===== config.mk =====
export PLATFORM = ihp-sg13g2
export DESIGN_NAME = flick_scheduler
export DESIGN_NICKNAME = d
export VERILOG_FILES = /design/src/rtl/flasher_pkg.sv /design/src/rtl/rr_arbiter.sv /design/src/rtl/flick_scheduler.sv
export SDC_FILE = /design/constraint.sdc
export NUM_CORES = 1
export LEC_CHECK = 0
export BUFFER_PORTS_ARGS = -buffer_cell sg13g2_buf_2
export CAP_MARGIN = 20
export CORE_ASPECT_RATIO = 0.9
export CORE_MARGIN = 20
export CORE_UTILIZATION = 51
export DETAILED_ROUTE_END_ITERATION = 8
export HOLD_SLACK_MARGIN = 0.15
export PLACE_DENSITY = 0.77
export SLEW_MARGIN = 25
export SYNTH_ARGS = -nofsm -noshare
export SYNTH_HDL_FRONTEND = slang
export SYNTH_HIERARCHICAL = 1
export SYNTH_SLANG_ARGS = --single-unit
export TNS_END_PERCENT = 100

===== constraint.sdc =====
create_clock -name clk -period 1.34 [get_ports clk]
set_clock_uncertainty 0.1 [all_clocks]
set_input_delay 0.067 -clock clk [delete_from_list [all_inputs] [get_ports clk]]
set_output_delay 0.067 -clock clk [all_outputs]
set_load 0.01 [all_outputs]

===== src/rtl/flasher_pkg.sv =====
// Shared types and constants for bound_flasher and the flick scheduler in
// front of it.
//   FS_IDLE / FS_RUN      scheduler state
//   LED_W                 width of the flasher LED bus
//   LED_KB5 / LED_KB10    the LED images at which a kickback flick is legal
//   led_view_t            per-cycle decoded view of the LED bus
//   is_kb_pat()           true when an LED image is one of the kickback points
package flasher_pkg;

  localparam int LED_W = 16;
  localparam logic [LED_W-1:0] LED_KB5  = 16'h003F;
  localparam logic [LED_W-1:0] LED_KB10 = 16'h07FF;

  typedef enum logic {
    FS_IDLE = 1'b0,
    FS_RUN  = 1'b1
  } fs_state_e;

  typedef struct packed {
    logic zero;    // bus is all off
    logic same;    // bus equals last cycle's image
    logic kb;      // kickback pattern just entered
  } led_view_t;

  function automatic logic is_kb_pat(input logic [LED_W-1:0] led);
    return (led == LED_KB5) || (led == LED_KB10);
  endfunction

endpackage


===== src/rtl/rr_arbiter.sv =====
// Round-robin arbiter. Searches req from ptr upward with wrap-around and
// grants the first set bit.
//   req      request vector
//   ptr      index where the search starts
//   en       grant enable; gnt is all zero when low
//   gnt      one-hot grant
//   next_ptr index just above the winner (wrapped); equals ptr when no grant
module rr_arbiter #(
  parameter int N  = 2,
  parameter int PW = $clog2(N)
) (
  input  logic [N-1:0]  req,
  input  logic [PW-1:0] ptr,
  input  logic          en,
  output logic [N-1:0]  gnt,
  output logic [PW-1:0] next_ptr
);

  localparam int SW = PW + 1;
  localparam logic [SW-1:0] NW   = SW'(N);
  localparam logic [PW-1:0] LAST = PW'(N - 1);

  logic [SW-1:0] sum;
  logic [PW-1:0] idx;
  logic          found;

  always_comb begin
    gnt      = '0;
    next_ptr = ptr;
    found    = 1'b0;
    sum      = '0;
    idx      = '0;
    for (int i = 0; i < N; i++) begin
      // ptr + i never exceeds 2N-2, so one conditional subtract wraps it
      sum = {1'b0, ptr} + SW'(i);
      if (sum >= NW) sum = sum - NW;
      idx = sum[PW-1:0];
      if (en && !found && req[idx]) begin
        found    = 1'b1;
        gnt[idx] = 1'b1;
        next_ptr = (idx == LAST) ? '0 : idx + PW'(1);
      end
    end
  end

endmodule


===== src/rtl/flick_scheduler.sv =====
// Shares the single flick input of bound_flasher between N_REQ requesters.
// Requests latch into pending flags and are granted round-robin, either to
// start an idle flasher or as a kickback flick on entry to the led[5] /
// led[10] boundary images. A frozen LED bus during a run raises a sticky
// fault and drops the scheduler back to IDLE.
//   clk, rst_n   clock, synchronous active-low reset
//   req_i        per-requester request pulses (set pending flags)
//   led_i        flasher LED bus
//   flick_o      single-cycle flick pulse to the flasher
//   grant_o      one-hot winner, coincident with flick_o
//   busy_o       scheduler is in RUN
//   kick_cnt_o   kicks granted in the current run
//   fault_o      sticky stall flag
module flick_scheduler
  import flasher_pkg::*;
#(
  parameter int N_REQ     = 2,
  parameter int MAX_KICKS = 2,
  parameter int IDLE_CYC  = 4,
  parameter int TIMEOUT   = 64
) (
  input  logic                           clk,
  input  logic                           rst_n,
  input  logic [N_REQ-1:0]               req_i,
  input  logic [LED_W-1:0]               led_i,
  output logic                           flick_o,
  output logic [N_REQ-1:0]               grant_o,
  output logic                           busy_o,
  output logic [$clog2(MAX_KICKS+1)-1:0] kick_cnt_o,
  output logic                           fault_o
);

  localparam int PW = $clog2(N_REQ);
  localparam int KW = $clog2(MAX_KICKS + 1);
  localparam int IW = $clog2(IDLE_CYC + 1);
  localparam int TW = $clog2(TIMEOUT + 1);

  fs_state_e        state, state_nxt;
  logic [N_REQ-1:0] pend;
  logic [PW-1:0]    rr;
  logic [PW-1:0]    next_ptr;
  logic [N_REQ-1:0] gnt;
  logic [LED_W-1:0] led_q;
  logic [KW-1:0]    kick_cnt;
  logic [IW-1:0]    idle_cnt;
  logic [TW-1:0]    stall_cnt;
  led_view_t        led_v;

  logic arb_en, kick, set_fault, idle_hit, stall_hit, stay_run;

  always_comb begin
    led_v      = '0;
    led_v.zero = (led_i == '0);
    led_v.same = (led_i == led_q);
    // only the entry cycle of a pattern counts, so a held image kicks once
    led_v.kb   = is_kb_pat(led_i) && !led_v.same;
  end

  // hit flags fire on the cycle that completes the run of zeros / repeats
  assign idle_hit  = led_v.zero && (idle_cnt == IW'(IDLE_CYC - 1));
  assign stall_hit = led_v.same && (stall_cnt == TW'(TIMEOUT - 1));

  always_comb begin
    state_nxt = state;
    arb_en    = 1'b0;
    kick      = 1'b0;
    set_fault = 1'b0;
    case (state)
      FS_IDLE: begin
        // a lit bus in IDLE means someone else started the flasher
        if (|pend && led_v.zero) begin
          arb_en    = 1'b1;
          state_nxt = FS_RUN;
        end
      end
      FS_RUN: begin
        if (led_v.kb && |pend && (kick_cnt < KW'(MAX_KICKS))) begin
          arb_en = 1'b1;
          kick   = 1'b1;
        end
        // an all-off bus is a finished run, not a stall
        if (idle_hit) begin
          state_nxt = FS_IDLE;
        end else if (stall_hit) begin
          set_fault = 1'b1;
          state_nxt = FS_IDLE;
        end
      end
      default: state_nxt = FS_IDLE;
    endcase
    // keep the Mealy flick quiet while reset is being applied
    if (!rst_n) arb_en = 1'b0;
  end

  rr_arbiter #(.N(N_REQ), .PW(PW)) u_arb (
    .req      (pend),
    .ptr      (rr),
    .en       (arb_en),
    .gnt      (gnt),
    .next_ptr (next_ptr)
  );

  assign stay_run = (state == FS_RUN) && (state_nxt == FS_RUN);

  always_ff @(posedge clk) begin
    if (!rst_n) begin
      state     <= FS_IDLE;
      pend      <= '0;
      rr        <= '0;
      led_q     <= '0;
      kick_cnt  <= '0;
      idle_cnt  <= '0;
      stall_cnt <= '0;
      fault_o   <= 1'b0;
    end else begin
      state <= state_nxt;
      led_q <= led_i;
      // set wins over the grant clear on the same bit
      pend  <= (pend & ~gnt) | req_i;
      if (arb_en) rr <= next_ptr;
      if (set_fault) fault_o <= 1'b1;
      if (stay_run) begin
        idle_cnt  <= led_v.zero ? idle_cnt + IW'(1) : '0;
        stall_cnt <= led_v.same ? stall_cnt + TW'(1) : '0;
        if (kick) kick_cnt <= kick_cnt + KW'(1);
      end else begin
        idle_cnt  <= '0;
        stall_cnt <= '0;
        kick_cnt  <= '0;
      end
    end
  end

  assign flick_o    = |gnt;
  assign grant_o    = gnt;
  assign busy_o     = (state == FS_RUN);
  assign kick_cnt_o = kick_cnt;

endmodule


==> Yosys cells after proc, flatten, opt, wreduce, memory -nomap -nowiden <==
Index checks and enable logic that the tools add are counted.
Widths: inputs -> output; s select.
{ "word_totals": {"latch_bits": 0, "romBits": 0, "register_bits": 33, "input_bits": 20, "n_memories": 0, "wordCells": 84, "ramBits": 0} }
{ "op_classes": {"n_reduce_logical": 23, "n_shift": 0, "n_bitwise": 5, "mux": 28, "addsub": 8, "eq_ne": 5, "div_mod_pow": 0, "order_cmp": 7, "mul": 0} }
{ "ops": {"columns": ["op", "n"], "rows": [
  ["$mux 1", 22],
  ["$eq 16x11->1 const B", 1],
  ["$eq 16x16->1", 1],
  ["$eq 16x6->1 const B", 1],
  ["$logic_not 16->1", 1],
  ["$logic_and 1x1->1", 12],
  ["$add 7x1->7 const B", 1],
  ["$eq 7x6->1 const B", 1],
  ["$reduce_and 3->1", 2],
  ["$lt 1x2->1 const B", 2],
  ["$mux 2", 2],
  ["$or 2x2->2", 2],
  ["$pmux 1 s2", 2],
  ["$reduce_and 2->1", 2],
  ["$reduce_or 2->1", 2],
  ["$add 3x1->3 const B", 1],
  ["$eq 3x2->1 const B", 1],
  ["$add 1x1->1 const B", 2],
  ["$add 1x1->2 const B", 1],
  ["$add 2x1->2 const B", 1],
  ["$and 2x2->2", 1],
  ["$demux 1 s1", 2],
  ["$ge 1x1->1 const B", 2],
  ["$ge 1x2->1 const B", 1],
  ["other kinds (8)", 10]
]} }

==> Longest topological paths before layout <==
Gate-level depths: netlist of the first run.
{ "depth": {"word_depth": 17, "mapped_depth": 10} }

==> Hierarchy <==
The synthesis of the first run kept the hierarchy.
{ "by_module_without_submodules": {"columns": ["mod", "cells_per_inst", "instances", "seq_area_each_um2", "area_each_um2"], "rows": [
  ["flick_scheduler", 156, 1, 1616.6, 2932.0],
  ["rr_arbiter", 7, 1, 0.0, 61.7]
]} }

==> Least setup slack after synthesis of the first run <==
No wires, ideal clock.
{ "synth_path": {"path_kind": "flip-flop to flip-flop", "start": "register state, in the netlist busy_o", "end": "register pend[1]", "slack_ps": -2, "synth_period_minus_slack_ps": 1342, "setup_time_ps": 120, "arrival_time_ps": 1123, "stages_incl_launch_ff": 10, "path_cell_list": "dfrbpq_1 -> nand4_1 -> nor4_1 -> nand2_1 -> a21oi_1 -> and2_1 -> and2_1 -> inv_1 -> a21oi_1 -> nor2_1"} }
{ "synth_between": {"elab_chain_len": 12, "elab_cells_between_ends": 14, "classes_between": "mux: 5; bitwise: 5; reduce/logical: 4"} }
{ "synth_rtl": {"columns": ["item", "line", "text"], "rows": [
  ["start, declared", "flick_scheduler.sv:38", "fs_state_e state, state_nxt;"],
  ["start signal, assigned", "flick_scheduler.sv:116", "state <= state_nxt;"],
  ["$not 1->1", null, null],
  ["$pmux 1 s2 (*)", "flick_scheduler.sv:68", "case (state)"],
  ["$mux 1 (*)", "flick_scheduler.sv:92", "if (!rst_n) arb_en = 1'b0;"],
  ["via arb_en", "flick_scheduler.sv:49", "logic arb_en, kick, set_fault, idle_hit, stall_hit, stay_run;"],
  ["$logic_and 1x1->1", "rr_arbiter.sv:38", "if (en && !found && req[idx]) begin"],
  ["$mux 1", "rr_arbiter.sv:38", null],
  ["$logic_not 1->1", "rr_arbiter.sv:38", null],
  ["$logic_and 1x1->1 (2 in a row)", "rr_arbiter.sv:38", null],
  ["$mux 2 (*)", "rr_arbiter.sv:38", null],
  ["via grant_o[1]", "flick_scheduler.sv:27", "output logic [N_REQ-1:0] grant_o,"],
  ["$not 2->2 (*)", "flick_scheduler.sv:119", "pend <= (pend & ~gnt) | req_i;"],
  ["$and 2x2->2 (*)", "flick_scheduler.sv:119", null],
  ["$or 2x2->2 (*)", "flick_scheduler.sv:119", null],
  ["end signal, assigned", "flick_scheduler.sv:119", null],
  ["end, declared", "flick_scheduler.sv:39", "logic [N_REQ-1:0] pend;"]
]} }
The timed path passes the listed nets; every way through them passes the cells marked *.
A chain may end at the register's enable or synchronous reset.

==> Final worst setup path of the first run <==
{ "layout_path": {"start": "register led_q[4]", "end": "output port flick_o"} }
{ "layout_between": {"elab_chain_len": 15, "elab_cells_between_ends": 17, "classes_between": "eq/ne: 1; mux: 6; bitwise: 1; reduce/logical: 9"} }
{ "layout_rtl": {"columns": ["item", "line", "text"], "rows": [
  ["start, declared", "flick_scheduler.sv:43", "logic [LED_W-1:0] led_q;"],
  ["start signal, assigned", "flick_scheduler.sv:117", "led_q <= led_i;"],
  ["$eq 16x16->1 (*)", "flick_scheduler.sv:54", "led_v.same = (led_i == led_q);"],
  ["$logic_not 1->1 (*)", "flick_scheduler.sv:56", "led_v.kb = is_kb_pat(led_i) && !led_v.same;"],
  ["$logic_and 1x1->1 (*)", "flick_scheduler.sv:56", null],
  ["$logic_and 1x1->1 (*) (2 in a row)", "flick_scheduler.sv:77", "if (led_v.kb && |pend && (kick_cnt < KW'(MAX_KICKS))) begin"],
  ["$mux 1 (*)", "flick_scheduler.sv:77", null],
  ["$pmux 1 s2 (*)", "flick_scheduler.sv:68", null],
  ["$mux 1 (*)", "flick_scheduler.sv:92", null],
  ["via arb_en", "flick_scheduler.sv:49", null],
  ["$logic_and 1x1->1", "rr_arbiter.sv:38", null],
  ["$mux 1", "rr_arbiter.sv:38", null],
  ["$logic_not 1->1", "rr_arbiter.sv:38", null],
  ["$logic_and 1x1->1 (2 in a row)", "rr_arbiter.sv:38", null],
  ["$mux 2 (*)", "rr_arbiter.sv:38", null],
  ["$reduce_or 2->1 (*)", "flick_scheduler.sv:134", "assign flick_o = |gnt;"],
  ["end, declared", "flick_scheduler.sv:26", "output logic flick_o,"]
]} }
Marks and branches as above.

==> qor.yml, run 1 <==
global_route:
  grt_pass1_wl_um: 10000
  grtUsageTotal: 0.0674
  grt_pass1_vias: 1627
  grt_max_degree: 9
  antenna_found_initial: 0
  gr-total-overflow: 0
drt:
  ant_nets: 0
  wl_metal2_um: 3330
  wirelength_um: 6200
  routedWlPerCell_um: 20.7
  via_count: 1553
  drc: 0
  routed-wl-metal4_um: 371
  drt_first_pass_iters: 4
  route.metal3.wl_um: 2490
  vias_per_cell: 5.18
  dr.first_iter.drc_count: 84
layout:
  fin_util: 0.810
  areaGrowthSynthToFinish_pct: 47.5
  layout.cells.non_filler: 300
  diodes: 0
  drive_gt1_frac: 0.223
  fin_nets: 315
yosys:
  synth_cells: 163
  synth_xor_area_frac: 0.112
  yosys_register_bits: 33
  ys.flop_type: "dfrbpq_1"
  yosysMostFrequentCell: "dfrbpq_1"
  ys_types: 28
  synth.area.mux_share: 0.0121
  synth_warnings: 4
  synth_top_area_share: 0.540
  ys_seq_area_frac: 0.540
  synth.avg_cell_area_um2: 18.4
  synth_area_leaders: "dfrbpq_1 (54%), xor2_1 (9.2%), and2_1 (6.7%)"
  netlist_area_um2: 2990
  ys_top_cells_by_count: "dfrbpq_1 (33), and2_1 (22), xor2_1 (19), nor2_1 (14), nand2_1 (10)"
  yosys.area_share.simple: 0.268
  synth_compound_area_frac: 0.0424
  synth_top_cell_by_area: "dfrbpq_1"
  synth_comb_area_leader: "simple AND/OR/NAND/NOR gates"
timing:
  worst_slack_ns: -0.244
  setup_viol: 7
  worstMarginPinSlew_ns: 0.273
  drv_fanout: 0
  fin_crit_ns: 1.58
  slew_viol_final: 0
  fmax_mhz: 631
  finalCritPeriodShare: 1.18
  relSlewSlack: 0.891
  whs_ns: 0.173
  hold_violations: 0
  rsz0062_at_grt: "true"
worst_setup_path:
  critPathRequiredTime_ns: 1.17
  worstSetupStartpoint: "led_q[4]$_SDFF_PN0_"
  worstPathMaxFanout: 2
  worstPathArrival_ns: 1.42
  crit_path_end_kind: "output port"
  start_kind: "flip-flop"
  r2r-start: "led_q[4]$_SDFF_PN0_"
  critical_path_class: "reg -> out"
power:
  p_leak_uw: 0.0994
  power_uw: 2050
  vdd_drop_max_v: 0.00309
  p_per_area_nw_per_um2: 464
floorplan:
  rows: 18
  io-pin-count: 27
  die_area_um2: 13600
  start_util: 0.549
  taps: 0
  dieWidth_um: 121
  coreArea_um2: 5450
  die_y_um: 113
placed_design:
  gp_congestion: 0.514
  dpl.hpwl_um: 4330
  dp.cells: 251
  io_buffers: 26
clock_tree:
  clockBufferDepth: 2
  path_clk_slew_ns: 0.04
  htree_num_levels: 3
  root_buffer: "buf_4"
  clock_latency_ns: 0.22
  clock_sinks: 33
  cts_tree: "done"
  cts_made_buffers: 9
hold_path:
  hold_start: "led_i[14]"
  min_path_type: "in -> reg"
outcome:
  violations: "negative setup slack"
  status: "finished, violations left"
flow_run:
  cap_violations: 0
[routing by layer]
metal,track usage,part of all wire
Metal5,0,0
Metal4,0.00566,0.060
Metal3,0.0927,0.40
Metal2,0.184,0.54
[logic make-up (layout without fill, tap and decap cells)]
group	count (synthesis)	count (layout)
compound gates	12	12
flops	33	33
buf+inv	9	114
mux	2	2
simple gates	83	83
xor+xnor	23	23
other cells	1	33
[state kept, by name, indices dropped and copies added (netlist names)]
| register | count |
|---|---|
| kick_cnt_o | 2 |
| pend | 2 |
| led_q | 16 |
| busy_o | 1 |
| rr | 1 |
| fault_o | 1 |
| idle_cnt | 3 |
| stall_cnt | 7 |
[area by class of cell]
cell class | instances | area (µm²)
clock inverters | 7 | 38.1
repair buffers | 92 | 962
fillers | 204 | 1040
multi-input cells | 120 | 1390
clock buffers | 9 | 131
inverters | 6 | 36.3
flip-flops and latches | 33 | 1620
tie cells | 33 | 240
[cells in the final DEF (no fill, tap or decap), types with 2 or more instances in the layout]
cell / instances
nand2_2: 2
a21oi_1: 2
xor2_1: 19
nor2_2: 3
and3_1: 3
and2_1: 21
buf_1: 32
nand3_1: 6
tiehi: 33
buf_2: 34
mux2_1: 2
nand2_1: 8
a21oi_2: 5
or4_1: 2
xnor2_1: 4
nand2b_1: 2
a221oi_1: 3
nand4_1: 7
or2_1: 3
buf_4: 11
inv_2: 2
inv_1: 11
and4_1: 2
dfrbpq_1: 33
nor2_1: 11
dlygate4sd3_1: 24
nor4_2: 6
[stage by stage]
step           setup TNS, ns  instance area, µm²  setup slack, ns
6_report               -1.33                4420           -0.244
4_1_cts                -1.21                4350           -0.223
3_5_place_dp          -0.996                3680           -0.187
2_1_floorplan              0                3230           0.0203
5_1_grt                -3.03                4420           -0.378
3_3_place_gp          -0.259                3680          -0.0766
[worst max-delay path, stage by stage, from the launching register on]
cell      delay [ns]
dfrbpq_1        0.18
xor2_1          0.11
nor4_2          0.15
buf_2           0.11
nand4_1         0.15
nand2_1         0.08
a21oi_2         0.08
and2_1          0.09
and2_2          0.09
inv_2           0.03
nand2_2         0.04
buf_2           0.08
[where the power goes]
part | internal, µW | switching [µW]
registers | 1360 | 7.35
clock network | 262 | 248
logic | 98.0 | 78.3
total | 1720 | 333
[worst paths after layout]
check | to | slack, ns | cells past startpoint
max | flick_o | -0.24 | 11
max reg2reg | rr$_SDFFE_PN0P_ | -0.24 | 12
min | kick_cnt_o[1]$_SDFFE_PN0P_ | 0.17 | 7
min reg2reg | stall_cnt[6]$_SDFF_PN0_ | 0.19 | 2
[repair_timing]
action,CTS,global route
gates resized for setup,8,17
hold buffers,24,0
pin swaps,6,11
endpoints found under the hold margin,20,0
setup endpoints to repair,12,22
setup buffers,13,4
(Power assumes the default switching activity.)
==> run 2, diff against run 1 <==
==> constraint.sdc (replaced) <==
create_clock -name clk -period 1.35 [get_ports clk]
set_clock_uncertainty 0.1 [all_clocks]
set_input_delay 0.0675 -clock clk [delete_from_list [all_inputs] [get_ports clk]]
set_output_delay 0.0675 -clock clk [all_outputs]
set_load 0.1 [all_outputs]
==> run 2 against run 1 <==
Against the previous run:
- sequential share of layout area fell by 0.67 points
- power fell by 1.6%
- combinational power fell by 7%
- core utilization rose by 1.7 points
- the flow still finishes with violations (negative setup slack)
- critical endpoint unchanged
- worst hold slack improved by 0.0069 ns
- worst setup slack got worse by 0.087 ns
- wire length rose by 2.4%
- first-iteration DRC count fell by 18%
- non-clock buffer count fell by 1
==> qor.yml, run 2 (same netlist as run 1, synthesis figures left out) <==
outcome:
  status: "finished, violations left"  # unchanged
  violations: "negative setup slack"  # unchanged
clock_tree:
  clock_latency_ns: 0.22  # about the same
  cts_made_buffers: 9  # unchanged
  clock_sinks: 33  # unchanged
  cts_tree: "done"  # unchanged
  clockBufferDepth: 2  # unchanged
  path_clk_slew_ns: 0.04  # about the same
  root_buffer: "buf_4"  # unchanged
  htree_num_levels: 3  # unchanged
floorplan:
  taps: 0  # unchanged
  io-pin-count: 27  # unchanged
  die_area_um2: 13600  # unchanged
  rows: 18  # unchanged
  coreArea_um2: 5450  # unchanged
  dieWidth_um: 121  # unchanged
  start_util: 0.549  # unchanged
  die_y_um: 113  # unchanged
drt:
  drt_first_pass_iters: 4  # unchanged
  routedWlPerCell_um: 21.2  # was 20.7 µm
  drc: 0  # unchanged
  ant_nets: 0  # unchanged
  dr.first_iter.drc_count: 69  # was 84
  vias_per_cell: 5.16  # was 5.18
  wirelength_um: 6340  # was 6200 µm
  via_count: 1542  # was 1553
global_route:
  grt.metal4_usage: 0.00141  # was 0.00566
  grt_pass1_wl_um: 10000  # about the same
  grt_max_degree: 9  # unchanged
  grt_pass1_vias: 1610  # was 1627
  use_metal3: 0.0975  # was 0.0927
  top_usage_layer: "Metal2"  # unchanged
  use_metal2: 0.187  # was 0.184
  grtUsageTotal: 0.0686  # was 0.0674
  antenna_found_initial: 0  # unchanged
  gr-total-overflow: 0  # unchanged
worst_setup_path:
  critical_path_class: "reg -> out"  # unchanged
  path_cells: "xor2_1, nor4_2, buf_2, nand4_1, nand2_1, a21oi_2, buf_2, nand2_2, a21oi_2, inv_2, nand2_2, buf_16"  # was xor2_1, nor4_2, buf_2, nand4_1, nand2_1, a21oi_2, and2_1, and2_2, inv_2, nand2_2, buf_2
  critPathRequiredTime_ns: 1.18  # was 1.17 ns
  crit_path_end_kind: "output port"  # unchanged
  worstPathArrival_ns: 1.51  # was 1.42 ns
  start_kind: "flip-flop"  # unchanged
  critical-path-max-stage-delay_ns: 0.18  # about the same
  critical-path-slowest-cell: "dfrbpq_1"  # unchanged
  worstPathMaxFanout: 3  # was 2
timing:
  fmax_mhz: 595
  hold_violations: 0  # unchanged
  rsz0062_at_grt: "true"  # unchanged
  fin_crit_ns: 1.68
  whs_ns: 0.180  # was 0.173 ns
  relSlewSlack: 0.877  # was 0.891
  worstMarginPinSlew_ns: 0.308  # was 0.273 ns
  setup_viol: 15  # was 7
  slew_viol_final: 0  # unchanged
  drv_fanout: 0  # unchanged
  finalCritPeriodShare: 1.25
  worst_slack_ns: -0.331  # was -0.244 ns
layout:
  regMostFlops: "led_q"  # unchanged
  fill_cells: 185  # was 204
  final_area_um2: 4510  # was 4420 µm²
  areaGrowthSynthToFinish_pct: 50.6  # was 47.5%
  multi_input_area_um2: 1380  # was 1390 µm²
  drive_gt1_frac: 0.231  # was 0.223
  seq_area_um2: 1620  # about the same
  layout_commonest_cell: "buf_1"  # was buf_2
  final_cell_mix: "buf_1 (34), tiehi (33), dfrbpq_1 (31), buf_2 (31), and2_1 (21)"  # was buf_2 (34), dfrbpq_1 (33), tiehi (33)
  diodes: 0  # unchanged
  fin_util: 0.827  # was 0.810
  largest_register_ff_count: 16  # unchanged
  fin_nets: 314  # was 315
  largestRegisters: "led_q (16), stall_cnt (7), idle_cnt (3)"  # unchanged
hold_path:
  min_path_type: "in -> reg"  # unchanged
power:
  seq_power_share: 0.671  # was 0.665
  combPwrFrac: 0.081  # was 0.086
  p_leak_uw: 0.0994  # about the same
  p_switching_uw: 322  # was 333 µW
  p_int_uw: 1700  # was 1720 µW
  power_uw: 2020  # was 2050 µW
  vdd_drop_max_v: 0.00530  # was 0.00309 V
  power_switching_share: 0.160  # was 0.163
  p_per_area_nw_per_um2: 447  # was 464 nW/µm²
  power_frac_clock: 0.248  # was 0.249
placed_design:
  postPlaceCellArea_um2: 3820  # was 3680 µm²
  dp_slack_ns: -0.108  # was -0.187 ns
  gp_congestion: 0.501  # was 0.514
  io_buffers: 26  # unchanged
  dpl.hpwl_um: 4160  # was 4330 µm
flow_run:
  cap_violations: 0  # unchanged
[run 2: changes by cell type in the layout (fill, tap and decap cells not counted), sizes merged]
cell,change
dlygate4sd3,-4
buf,+3
[run 2: critical path, delay by kind of cell (launching register included)]
| kind | cells | cell delay, ns |
|---|---|---|
| AND/OR/NAND/NOR | 5 | 0.50 |
| buffers and inverters | 4 | 0.35 |
| flip-flops | 1 | 0.18 |
| AO/OA/AOI/OAI | 2 | 0.13 |
| XOR/XNOR | 1 | 0.11 |
[run 2: metal layers]
layer,vias to the layer above,routed length (µm)
Metal5,-,0
Metal1,822,-
Metal3,30,2590
Metal4,0,214
Metal2,690,3540
[run 2: final timing paths]
| path | from | endpoint | slack, ns | cells past startpoint |
|---|---|---|---|---|
| setup / recovery | led_q[1]$_SDFF_PN0_ | flick_o | -0.33 | 12 |
| hold / removal | led_i[1] | kick_cnt_o[1]$_SDFFE_PN0P_ | 0.18 | 6 |
| setup reg to reg | led_q[1]$_SDFF_PN0_ | pend[0]$_SDFF_PN0_ | -0.26 | 14 |
| hold reg to reg | stall_cnt[0]$_SDFF_PN0_ | stall_cnt[0]$_SDFF_PN0_ | 0.21 | 1 |
[run 2: per-stage QoR]
| stage | setup TNS [ns] | instances |
|---|---|---|
| floorplan | -1.06 | 195 |
| global placement | -0.345 | 253 |
| detailed placement | -0.489 | 253 |
| CTS | -1.38 | 296 |
| global route | -3.52 | 299 |
| finish | -1.85 | 299 |
[run 2: area by class of cell]
type,instances,share of cell area
flip-flops and latches,33,0.359
repair buffers,91,0.235
multi-input cells,120,0.306
tie cells,33,0.0531
clock buffers,9,0.0290
inverters,6,0.00885
clock inverters,7,0.00845
[run 2: what timing repair did]
item | in CTS | in global routing
pin swaps | 3 | 13
gates resized for setup | 8 | 14
hold buffers | 20 | 0
endpoints found under the hold margin | 32 | 0
setup buffers | 8 | 6
setup endpoints to repair | 16 | 19
[run 2: power groups by stage]
| stage | combinational (µW) | sequential [µW] | clock [µW] |
|---|---|---|---|
| after global placement | 115 | 1370 | 0 |
| after CTS | 157 | 1350 | 511 |
| after detailed placement | 117 | 1370 | 0 |
| final | 164 | 1350 | 500 |
| after floorplan | 60.3 | 1370 | 0 |
| after global routing | 179 | 1350 | 549 |
==> run 3, diff against run 2 <==
--- a/config.mk
+++ b/config.mk
@@ -9,10 +9,10 @@
 export CAP_MARGIN = 20
 export CORE_ASPECT_RATIO = 0.9
 export CORE_MARGIN = 20
-export CORE_UTILIZATION = 51
+export CORE_UTILIZATION = 56
 export DETAILED_ROUTE_END_ITERATION = 8
 export HOLD_SLACK_MARGIN = 0.15
-export PLACE_DENSITY = 0.77
+export PLACE_DENSITY = 0.81
 export SLEW_MARGIN = 25
 export SYNTH_ARGS = -nofsm -noshare
 export SYNTH_HDL_FRONTEND = slang
==> constraint.sdc (replaced) <==
create_clock -name clk -period 1.82 [get_ports clk]
set_clock_uncertainty 0.1 [all_clocks]
set_input_delay 0.091 -clock clk [delete_from_list [all_inputs] [get_ports clk]]
set_output_delay 0.091 -clock clk [all_outputs]
set_load 0.1 [all_outputs]
==> run 3 against run 2 <==
Against the previous run:
- the flow now finishes without violations
- register-to-register slack improved by 0.29 ns
- worst hold slack improved by 0.017 ns
- design area decreased by 11%
- sequential power decreased by 25%
- combinational power decreased by 34%
- sequential share of layout area increased by 4.3 points
- wire length decreased by 8.4%
- final cell count decreased by 13%
- non-clock buffer count decreased by 38
- clock-buffer cell count unchanged
- flip-flop and latch count unchanged
- critical path type is now reg -> reg
- power decreased by 27%
==> qor.yml, run 3 (same netlist as run 1, synthesis figures left out) <==
drt:
  drc: 0  # unchanged
  vias_per_cell: 5.31  # was 5.16
  wirelength_um: 5810  # was 6340 µm
  ant_nets: 0  # unchanged
  dr.first_iter.drc_count: 57  # was 69
  via_count: 1385  # was 1542
  routedWlPerCell_um: 22.3  # was 21.2 µm
  drt_first_pass_iters: 4  # unchanged
timing:
  finalCritPeriodShare: 0.986
  slew_viol_final: 0  # unchanged
  drv_fanout: 0  # unchanged
  hold_violations: 0  # unchanged
  setup_viol: 0  # was 15
  fin_crit_ns: 1.79
  whs_ns: 0.196  # was 0.180 ns
  worstMarginPinSlew_ns: 0.335  # was 0.308 ns
  worst_slack_ns: 0.0252  # was -0.331 ns
  relSlewSlack: 0.867  # was 0.877
  fmax_mhz: 557
placed_design:
  dp_slack_ns: 0.194  # was -0.108 ns
  gp_congestion: 0.499  # was 0.501
  io_buffers: 26  # unchanged
  dpl.hpwl_um: 4020  # was 4160 µm
clock_tree:
  path_clk_slew_ns: 0.04  # about the same
  cts_tree: "done"  # unchanged
  clock_sinks: 33  # unchanged
  clockBufferDepth: 2  # unchanged
  root_buffer: "buf_4"  # unchanged
  clock_latency_ns: 0.22  # about the same
  cts_made_buffers: 9  # unchanged
  htree_num_levels: 3  # unchanged
layout:
  seq_area_um2: 1620  # unchanged
  largestRegisters: "led_q (16), stall_cnt (7), idle_cnt (3)"  # unchanged
  largest_register_ff_count: 16  # unchanged
  fill_cells: 187  # was 185
  areaGrowthSynthToFinish_pct: 34.5  # was 50.6%
  regMostFlops: "led_q"  # unchanged
  diodes: 0  # unchanged
  multi_input_area_um2: 1330  # was 1380 µm²
  fin_util: 0.816  # was 0.827
  fin_nets: 276  # was 314
  layout_commonest_cell: "tiehi"  # was buf_1
  drive_gt1_frac: 0.180  # was 0.231
  final_cell_mix: "tiehi (33), dfrbpq_1 (31), buf_2 (25)"  # was buf_1 (34), tiehi (33), dfrbpq_1 (31), buf_2 (31), and2_1 (21)
global_route:
  grtUsageTotal: 0.0641  # was 0.0686
  top_usage_layer: "Metal2"  # unchanged
  grt.metal4_usage: 0.00110  # was 0.00141
  grt_pass1_wl_um: 9010  # was 10000 µm
  grt_pass1_vias: 1432  # was 1610
  grt_max_degree: 9  # unchanged
  use_metal3: 0.0999  # was 0.0975
  gr-total-overflow: 0  # unchanged
  antenna_found_initial: 0  # unchanged
  use_metal2: 0.163  # was 0.187
hold_path:
  min_path_type: "reg -> reg"  # was in -> reg
  holdPathEnd: "fault_o$_SDFFE_PN0P_"  # was kick_cnt_o[1]$_SDFFE_PN0P_
  hold_start: "fault_o$_SDFFE_PN0P_"  # was led_i[1]
  hold_depth: 2  # was 6
power:
  combPwrFrac: 0.073  # was 0.081
  p_switching_uw: 229  # was 322 µW
  vdd_drop_max_v: 0.00205  # was 0.00530 V
  power_switching_share: 0.155  # was 0.160
  p_leak_uw: 0.0852  # was 0.0994 µW
  p_per_area_nw_per_um2: 368  # was 447 nW/µm²
  p_int_uw: 1250  # was 1700 µW
  seq_power_share: 0.680  # was 0.671
  power_frac_clock: 0.247  # was 0.248
worst_setup_path:
  worstPathMaxFanout: 3  # unchanged
  critical-path-max-stage-delay_ns: 0.38  # was 0.18 ns
  cp.depth: 11  # was 12
  path_cells: "xor2_1, nor4_1, nand4_1, nand2_1, a21oi_2, nand2_1, a21oi_2, inv_2, a21oi_1, nor2_1, dlygate4sd3_1"  # was xor2_1, nor4_2, buf_2, nand4_1, nand2_1, a21oi_2, buf_2, nand2_2, a21oi_2, inv_2, nand2_2, buf_16
  r2r-start: "led_q[4]$_SDFF_PN0_"  # was led_q[1]$_SDFF_PN0_
  r2r_setup_slack_ns: 0.03  # was -0.26 ns
  critPathRequiredTime_ns: 1.82  # was 1.18 ns
  crit_path_end_kind: "flip-flop"  # was output port
  critical-path-slowest-cell: "dlygate4sd3_1"  # was dfrbpq_1
  critPathTopFamily: "simple AND/OR/NAND/NOR gates"  # unchanged
  rr_endpoint: "pend[0]$_SDFF_PN0_"  # unchanged
  crit_buf_inv: 2  # was 4
  worstPathArrival_ns: 1.80  # was 1.51 ns
  r2r_cells: 11  # was 14
  critical_path_class: "reg -> reg"  # was reg -> out
  start_kind: "flip-flop"  # unchanged
floorplan:
  rows: 17  # was 18
  die_area_um2: 12800  # was 13600 µm²
  dieWidth_um: 117  # was 121 µm
  start_util: 0.607  # was 0.549
  taps: 0  # unchanged
  coreArea_um2: 4940  # was 5450 µm²
  io-pin-count: 27  # unchanged
  die_y_um: 109  # was 113 µm
outcome:
  status: "complete, no violations"  # was finished, violations left
flow_run:
  cap_violations: 0  # unchanged
[run 3: worst max path at each step]
stage	start	to	slack, ns
after global placement	led_i[9]	flick_o	0.27
final	led_q[4]$_SDFF_PN0_	pend[0]$_SDFF_PN0_	0.03
after global routing	led_q[4]$_SDFF_PN0_	flick_o	-0.03
after detailed placement	led_i[13]	flick_o	0.19
after floorplan	busy_o$_SDFF_PN0_	flick_o	0.03
after CTS	led_q[4]$_SDFF_PN0_	flick_o	0.03
[run 3: power by group through the flow]
| stage | Combinational (µW) | Sequential [µW] | Clock, µW |
|---|---|---|---|
| 2_1_floorplan | 44.6 | 1010 | 0 |
| 3_3_place_gp | 73.1 | 1020 | 0 |
| 3_5_place_dp | 75.8 | 1020 | 0 |
| 4_1_cts | 103 | 1010 | 375 |
| 5_1_grt | 119 | 1010 | 403 |
| 6_report | 108 | 1010 | 366 |
[run 3: through the flow]
stage / cell area, µm² / TNS [ns] / total power, µW / cells
final: 4030 / 0 / 1480 / 261
after global routing: 4030 / -0.0465 / 1530 / 261
after CTS: 4000 / 0 / 1480 / 260
after detailed placement: 3470 / 0 / 1090 / 222
after global placement: 3470 / 0 / 1090 / 222
after floorplan: 3240 / 0 / 1060 / 195
[run 3: timing repair]
| item | 4_1_cts | 5_1_grt |
|---|---|---|
| setup buffers | 0 | 1 |
| endpoints found under the hold margin | 27 | 0 |
| hold buffers | 22 | 0 |
| setup endpoints to repair | 0 | 3 |
| gates resized for setup | 0 | 3 |
[run 3: worst register-to-register path: cells and delay by family (launching register included)]
family                    cells  stage delay [ns]
and+or+nand+nor               5             0.67
buffers and inverters         2             0.42
AOI/OAI and AO/OA             3             0.19
DFF                           1             0.18
xor gates and xnor gates      1             0.11
[run 3: area by class of cell]
cell class / count / area share
Sequential cell: 33 / 0.402
Multi-Input combinational cell: 120 / 0.329
Timing Repair Buffer: 53 / 0.158
Tie cell: 33 / 0.0595
Clock buffer: 9 / 0.0324
Clock inverter: 7 / 0.00946
Inverter: 6 / 0.00856
[run 3: routing by layer]
layer,vias to the layer above,wire (µm)
Metal2,615,3280
Metal4,0,163
Metal1,742,-
Metal5,-,0
Metal3,28,2370
